==> config.mk <==
export PLATFORM = ihp-sg13g2
export DESIGN_NAME = bus_arbiter
export DESIGN_NICKNAME = d
export VERILOG_FILES = /design/src/rtl/bus_arbiter.sv
export SDC_FILE = /design/constraint.sdc
export NUM_CORES = 1
export LEC_CHECK = 0
export ABC_CLOCK_PERIOD_IN_PS = 1400
export BUFFER_PORTS_ARGS = -buffer_cell sg13g2_buf_2
export CORE_MARGIN = 20
export CORE_UTILIZATION = 49
export CTS_CLUSTER_DIAMETER = 100
export DETAILED_ROUTE_END_ITERATION = 6
export PLACE_DENSITY = 0.87
export SETUP_SLACK_MARGIN = 0.05
export SYNTH_ARGS = -nofsm -noshare
export SYNTH_HDL_FRONTEND = slang
export SYNTH_SLANG_ARGS = --single-unit
==> constraint.sdc <==
create_clock -name clk -period 1.4 [get_ports clk]
set_input_delay 0.07 -clock clk [delete_from_list [all_inputs] [get_ports clk]]
set_output_delay 0.07 -clock clk [all_outputs]
set_load 0.005 [all_outputs]
==> src/rtl/bus_arbiter.sv <==
// Two-requester arbiter and transaction sequencer for the single memory bus master.
// Instruction fetch (read-only) and load/store share the bus under 2-way round robin.
module bus_arbiter #(
  parameter int ADDR_W  = 32,
  parameter int DATA_W  = 32,
  parameter int TIMEOUT = 15
) (
  input  logic              clk,
  input  logic              rst_n,

  input  logic              if_req,
  input  logic [ADDR_W-1:0] if_addr,
  output logic              if_gnt,
  output logic              if_done,
  output logic [DATA_W-1:0] if_rdata,

  input  logic              ls_req,
  input  logic              ls_we,
  input  logic [ADDR_W-1:0] ls_addr,
  input  logic [DATA_W-1:0] ls_wdata,
  output logic              ls_gnt,
  output logic              ls_done,
  output logic [DATA_W-1:0] ls_rdata,

  output logic [ADDR_W-1:0] bus_addr,
  output logic [DATA_W-1:0] bus_wdata,
  output logic              bus_mode,
  output logic              bus_start_transaction,
  input  logic [DATA_W-1:0] bus_rdata,
  input  logic              bus_rdata_valid,
  input  logic              bus_write_done,
  output logic              bus_err,
  output logic              busy
);

  localparam int CNT_W = $clog2(TIMEOUT + 1);

  typedef enum logic [1:0] {
    S_IDLE,
    S_START,
    S_WAIT,
    S_DONE
  } state_e;

  typedef enum logic {
    OWN_IF,
    OWN_LS
  } owner_e;

  state_e              state_q, state_d;
  owner_e              owner_q, owner_d;
  owner_e              lastGrant_q, lastGrant_d;
  logic [CNT_W-1:0]    timeoutCnt_q, timeoutCnt_d;

  logic                ifGnt_q, ifGnt_d;
  logic                ifDone_q, ifDone_d;
  logic [DATA_W-1:0]   ifRdata_q, ifRdata_d;
  logic                lsGnt_q, lsGnt_d;
  logic                lsDone_q, lsDone_d;
  logic [DATA_W-1:0]   lsRdata_q, lsRdata_d;

  logic [ADDR_W-1:0]   busAddr_q, busAddr_d;
  logic [DATA_W-1:0]   busWdata_q, busWdata_d;
  logic                busMode_q, busMode_d;
  logic                busStart_q, busStart_d;
  logic                busErr_q, busErr_d;
  logic                busy_q, busy_d;

  logic                pickLs;
  logic                respOk;
  logic                finish;
  logic                finishErr;
  logic [DATA_W-1:0]   finishData;

  always_comb begin
    state_d      = state_q;
    owner_d      = owner_q;
    lastGrant_d  = lastGrant_q;
    timeoutCnt_d = timeoutCnt_q;
    ifRdata_d    = ifRdata_q;
    lsRdata_d    = lsRdata_q;
    busAddr_d    = busAddr_q;
    busWdata_d   = busWdata_q;
    busMode_d    = busMode_q;
    ifGnt_d      = 1'b0;
    ifDone_d     = 1'b0;
    lsGnt_d      = 1'b0;
    lsDone_d     = 1'b0;
    busStart_d   = 1'b0;
    busErr_d     = 1'b0;
    pickLs       = 1'b0;
    respOk       = 1'b0;
    finish       = 1'b0;
    finishErr    = 1'b0;
    finishData   = '0;

    unique case (state_q)
      S_IDLE: begin
        // On a tie the requester that did not win last time gets the bus.
        pickLs = ls_req && (!if_req || (lastGrant_q == OWN_IF));
        if (if_req || ls_req) begin
          owner_d     = pickLs ? OWN_LS : OWN_IF;
          lastGrant_d = pickLs ? OWN_LS : OWN_IF;
          busAddr_d   = pickLs ? ls_addr : if_addr;
          busWdata_d  = pickLs ? ls_wdata : '0;
          busMode_d   = pickLs && ls_we;
          ifGnt_d     = !pickLs;
          lsGnt_d     = pickLs;
          busStart_d  = 1'b1;
          state_d     = S_START;
        end
      end

      S_START: begin
        timeoutCnt_d = '0;
        state_d      = S_WAIT;
      end

      S_WAIT: begin
        // Only the response matching the transaction direction counts.
        respOk = busMode_q ? bus_write_done : bus_rdata_valid;
        if (respOk) begin
          finish     = 1'b1;
          finishData = busMode_q ? '0 : bus_rdata;
        end else if (timeoutCnt_q == CNT_W'(TIMEOUT - 1)) begin
          finish    = 1'b1;
          finishErr = 1'b1;
        end else begin
          timeoutCnt_d = timeoutCnt_q + CNT_W'(1);
        end
      end

      S_DONE: begin
        state_d = S_IDLE;
      end

      default: begin
        state_d = S_IDLE;
      end
    endcase

    if (finish) begin
      state_d  = S_DONE;
      busErr_d = finishErr;
      if (owner_q == OWN_LS) begin
        lsDone_d  = 1'b1;
        lsRdata_d = finishData;
      end else begin
        ifDone_d  = 1'b1;
        ifRdata_d = finishData;
      end
    end

    busy_d = (state_d != S_IDLE);
  end

  always_ff @(posedge clk or negedge rst_n) begin
    if (!rst_n) begin
      state_q      <= S_IDLE;
      owner_q      <= OWN_IF;
      lastGrant_q  <= OWN_IF;
      timeoutCnt_q <= '0;
      ifGnt_q      <= 1'b0;
      ifDone_q     <= 1'b0;
      ifRdata_q    <= '0;
      lsGnt_q      <= 1'b0;
      lsDone_q     <= 1'b0;
      lsRdata_q    <= '0;
      busAddr_q    <= '0;
      busWdata_q   <= '0;
      busMode_q    <= 1'b0;
      busStart_q   <= 1'b0;
      busErr_q     <= 1'b0;
      busy_q       <= 1'b0;
    end else begin
      state_q      <= state_d;
      owner_q      <= owner_d;
      lastGrant_q  <= lastGrant_d;
      timeoutCnt_q <= timeoutCnt_d;
      ifGnt_q      <= ifGnt_d;
      ifDone_q     <= ifDone_d;
      ifRdata_q    <= ifRdata_d;
      lsGnt_q      <= lsGnt_d;
      lsDone_q     <= lsDone_d;
      lsRdata_q    <= lsRdata_d;
      busAddr_q    <= busAddr_d;
      busWdata_q   <= busWdata_d;
      busMode_q    <= busMode_d;
      busStart_q   <= busStart_d;
      busErr_q     <= busErr_d;
      busy_q       <= busy_d;
    end
  end

  assign if_gnt                = ifGnt_q;
  assign if_done               = ifDone_q;
  assign if_rdata              = ifRdata_q;
  assign ls_gnt                = lsGnt_q;
  assign ls_done               = lsDone_q;
  assign ls_rdata              = lsRdata_q;
  assign bus_addr              = busAddr_q;
  assign bus_wdata             = busWdata_q;
  assign bus_mode              = busMode_q;
  assign bus_start_transaction = busStart_q;
  assign bus_err               = busErr_q;
  assign busy                  = busy_q;

endmodule
======== Word-level counts from Yosys, hierarchy flattened ========
Index checks and enable logic that the tools add are counted.
word-level totals
  flip-flop bits (word level) ............. 143
  bits of input ports ..................... 135
  output and inout port bits .............. 136
  word-level logic and storage cells ...... 65
operators by class
  add/sub/neg operators ................... 1
  equal/unequal tests ..................... 6
  mux-type cells .......................... 29
  bitwise gates (word level) .............. 1
  reduce and logical (&&, ||, !) cells .... 13
operators with widths
  cell                                                  number
  2-to-1 mux 32 bit                                     5
  2-to-1 mux 1 bit                                      18
  2-to-1 mux 4 bit                                      2
  one-hot mux 4 bit (2 select lines)                    1
  one-hot mux 2 bit (3 select lines)                    1
  AND reduction 2 bit                                   3
  adder 4 x 1 -> 4 bit (second input constant)          1
  equality test 2 bit (second input constant)           2
  equality test 4 bit (second input constant)           1
  2-to-1 mux 2 bit                                      2
  inequality test 2 bit (second input constant)         2
  nonzero test 2 bit                                    2
  AND reduction 3 bit                                   1
  equality test 2 x 1 -> 1 bit (second input constant)  1
  logical AND 1 bit                                     2
  logical NOT 1 bit                                     2
  logical NOT 2 bit                                     1
  logical OR 1 bit                                      2
  inverter 1 bit                                        1

======== Logic depth before layout (Yosys ltp) ========
  word-level depth ........................ 6
  gate-level depth with buffers ........... 8
  mapped depth without buffers ............ 4

======== Least setup slack after synthesis ========
OpenSTA, ideal clock, no wires.
  path kind ............................... reg2reg
  start ................................... reg state_q[1]
  end ..................................... reg ifRdata_q[22], in the netlist if_rdata[22]
  setup time .............................. 0.119 ns
  arrival ................................. 0.936 ns
  data required time ...................... 1.281 ns
  path slack .............................. 0.345 ns
  cell stages (with the launch flop) ...... 9
  buffers on the path ..................... 4
  clock period less this slack ............ 1.055 ns
  cells stage by stage .................... dfrbpq_1 -> buf_16 -> nor2b_2 -> nand2b_2 -> buf_4 -> nand2b_2 -> buf_8 -> buf_16 -> a21o_1
on the way
  longest elaborated chain between the ends .. 3
  elaborated cells between the ends (all ways) .. 4
  classes of those cells .................. eq/ne: 1; mux: 2; reduce/logical: 1
RTL lines
  item                           line  source
  start: declaration             50    state_e state_q, state_d;
  start signal: assignment       176   state_q <= state_d;
  equality test 2 bit (*)        97    unique case (state_q)
  2-to-1 mux 1 bit               97
  AND reduction 2 bit (no line)  -
  end signal: assignment         182   ifRdata_q <= ifRdata_d;
  end: declaration               57    logic [DATA_W-1:0] ifRdata_q, ifRdata_d;
Every way passes the cells marked *; elsewhere a longest branch is shown, timed or not.
A chain may end at the register's enable or synchronous reset.

======== Worst setup path in the final report ========
  start ................................... in ls_req
  end ..................................... reg busAddr_q[11], in the netlist bus_addr[11]
on the way
  longest elaborated chain between the ends .. 2
  elaborated cells between the ends (all ways) .. 4
  classes of those cells .................. mux: 1; reduce/logical: 3
RTL lines
  item                                                      line      source
  start: declaration                                        17        input logic ls_req,
  logical AND 1 bit or logical OR 1 bit (tied branches)     100, 101
  2-to-1 mux 32 bit or AND reduction 2 bit (tied branches)  -
  end signal: assignment                                    186       busAddr_q <= busAddr_d;
  end: declaration                                          62        logic [ADDR_W-1:0] busAddr_q, busAddr_d;
Parallel ways exist; a longest one is shown, timed or not.

==> metrics.txt <==
dpl cell area=~0.013 sq mm; Clock Pin Slew Worst Setup and Hold Paths=0.03 ns; RSZ-0062 raised after global routing=no; Post-CTS Setup Bufs=0; number of I/O pins=271; final WL=37070 um; Netlist cell types=27; Max transition margin=82.48%; nets@finish=1189; grt ovf=0; Final Hold Vio Count=0; Peak VDD IR=0.01255 V; Hold Path Stages=4; drt first-iter violations=612; Die Area=0.03606 sq mm; Setup Viol. Count Final=0; cts bufs inserted=49; # diodes=0; ANT nets after route=0; cells after synthesis=between 500 and 600; Synth warnings=1; max-fanout violation count=1; Starting Density=51.35%; Pwr Density=1049 mW/mm^2; max-cap violations=0; H-tree depth=5; Final Critical Period=1.278 ns; part of the cycle the worst path needs=between 90% and 100%; worst-case clock skew=between 0.01 and 0.015 ns; Setup TNS Final=0 ns; DR vias=6638; Post-Syn Nets=689; Critical Path Sink Type=flip-flop; n_taps=0; post-synth top area share=63.64%; final instance area=around 0.017 sq mm; first-pass GRT wire length=52950 um; ratio of cells with drive above 1 in the final layout=between 30% and 40%; CP max FO=8; syn avg cell area=19.87 sq um; Final HPWL DP=21920 um; fin. max-slew vios=0; Routability Congestion=approximately 0.64; Worst-Margin Slew=~0.44 ns; CTS Buffer Depth=3; crit path DAT=roughly 1.5 ns; port bufs=270; critical path class=input port to flip-flop; via count of the first global-routing pass=approximately 6700; Root Driver=buf_8; R2R depth=6; post-synthesis sequential area ratio=63.64%; vias per std cell=6.221; drc violations=0; largest area contributor in the netlist=dfrbpq_1; Synth Register Bits=143; status=finished with violations; post-synthesis to final-layout area growth=56.05%; Req. time, crit path=1.61 ns; Area contributors post-synth=dfrbpq_1, a21o_1, a22oi_1; fmax=0.7825 GHz; core region area=about 0.021 sq mm; leakage=469.6 nW; Die H=between 150 and 200 um; die width=189.9 um; startpoint type of the worst setup path=input port; Clock Latency Late Sink=0.36 ns; Min-Delay Path Class=input port to flip-flop; synthesized area=between 0.01 and 0.015 sq mm; largest net degree at the start of global routing=17; clk sinks=between 100 and 150; final cell count without fillers=1067; DRT Pass-1 Iters=7; CTS tree=built; initial antenna violation count=0; DP Cell Count=between 800 and 900; # rows=38; violated checks=max-fanout violations; GR Util All Layers=between 10% and 20%; DR WL/cell=between 30 and 40 um
-- critical path, cell delays in order --
cell and delay [ns]:
dlygate4sd3_1 0.37, buf_2 0.09, o21ai_1 0.36, inv_2 0.09, buf_2 0.15, buf_1 0.18
o21ai_1 0.17
-- repair_timing --
item,CTS,global route
hold buffers,131,0
endpoints found under the hold margin,130,0
setup endpoints to repair,0,3
resized for setup,0,1
-- power by group --
part / switching, mW / internal, mW
Combinational: 2.28 / 2.12
Sequential: 0.695 / 8.00
Clock: 1.51 / 3.41
Total: 4.48 / 13.5
-- layout by cell type (no fill, tap or decap) --
cell,count
nor4_1,3
nand2_1,35
nand2b_2,2
nand4_1,1
dfrbpq_1,143
buf_2,276
nand2b_1,3
xor2_1,1
nor2_1,68
and3_1,2
nor2b_1,3
and2_1,1
a21o_1,70
o21ai_1,37
a22oi_1,65
nor2b_2,1
nand2_2,1
buf_1,84
dlygate4sd3_1,131
mux2_1,1
buf_16,16
inv_2,1
nor2_2,1
or4_1,1
nand3_1,4
inv_1,83
buf_8,33
-- flip-flops by register name, summed over array words and instances (netlist names) --
name,cells
lastGrant_q,1
bus_err,1
busy,1
bus_addr,32
bus_mode,1
if_done,1
bus_wdata,32
ls_gnt,1
timeoutCnt_q,4
ls_rdata,32
ls_done,1
state_q,2
bus_start_transaction,1
if_rdata,32
if_gnt,1
-- Yosys cell counts (all sizes together) --
library cell,instances
nand2b,5
nor2,69
or4,1
dfrbpq,143
buf,42
xor2,1
a22oi,65
mux2,1
nor2b,4
and2,1
nand2,36
nor4,3
nand3,4
nand4,1
inv,69
a21o,70
and3,2
o21ai,37
-- final timing paths --
path,from,end,slack [ns]
worst max-delay path,ls_req,bus_addr[11]$_DFFE_PN0P_,0.12
worst max register to register,state_q[0]$_DFF_PN0_,bus_addr[24]$_DFFE_PN0P_,0.13
worst min register to register,bus_addr[22]$_DFFE_PN0P_,bus_addr[22]$_DFFE_PN0P_,0.30
min in group asynchronous,rst_n,bus_wdata[22]$_DFFE_PN0P_,0.35
worst min-delay path,if_req,lastGrant_q$_DFFE_PN0P_,0.05
max in group asynchronous,rst_n,if_rdata[8]$_DFFE_PN0P_,0.52
-- through the flow --
| step | power, mW | setup WS, ns | hold slack, ns | util (%) |
|---|---|---|---|---|
| global placement | 12.37 | 0.2245 | 0.2451 | 62.74 |
| floorplan | 10.56 | 0.3446 | 0.1670 | - |
| global route | 18.65 | 0.05410 | 0.04000 | 80.12 |
| CTS | 17.62 | 0.1697 | 0.02630 | 80.12 |
| detailed placement | 12.53 | 0.1663 | 0.2493 | 62.74 |
| finish | 18.02 | 0.1221 | 0.04993 | 80.12 |
-- metal layers --
layer	wire length, um	track usage [%]	share of wire (%)
Metal5	288	0.08718	0.78
Metal4	3076	1.348	8.3
Metal3	16150	20.20	44
Metal2	17560	33.05	47
-- final cells by class --
cell class / instances / area, sq um
flip-flops and latches: 143 / 7005
inverters: 69 / 377.4
clock buffers: 49 / 1504
multi-input cells: 300 / 2959
clock inverters: 15 / 81.65
repair buffers: 491 / 5253
fillers: 673 / 4262
-- logic make-up after synthesis --
kind of cell / Yosys count / share of synthesized area [%]
XOR/XNOR: 1 / 0.1319
flip-flops: 143 / 63.64
buffers and inverters: 111 / 9.495
AND/OR/NAND/NOR: 126 / 9.033
AO/OA/AOI/OAI: 172 / 17.53
multiplexers: 1 / 0.1648
No activity file was read; power rests on OpenSTA's default activity.
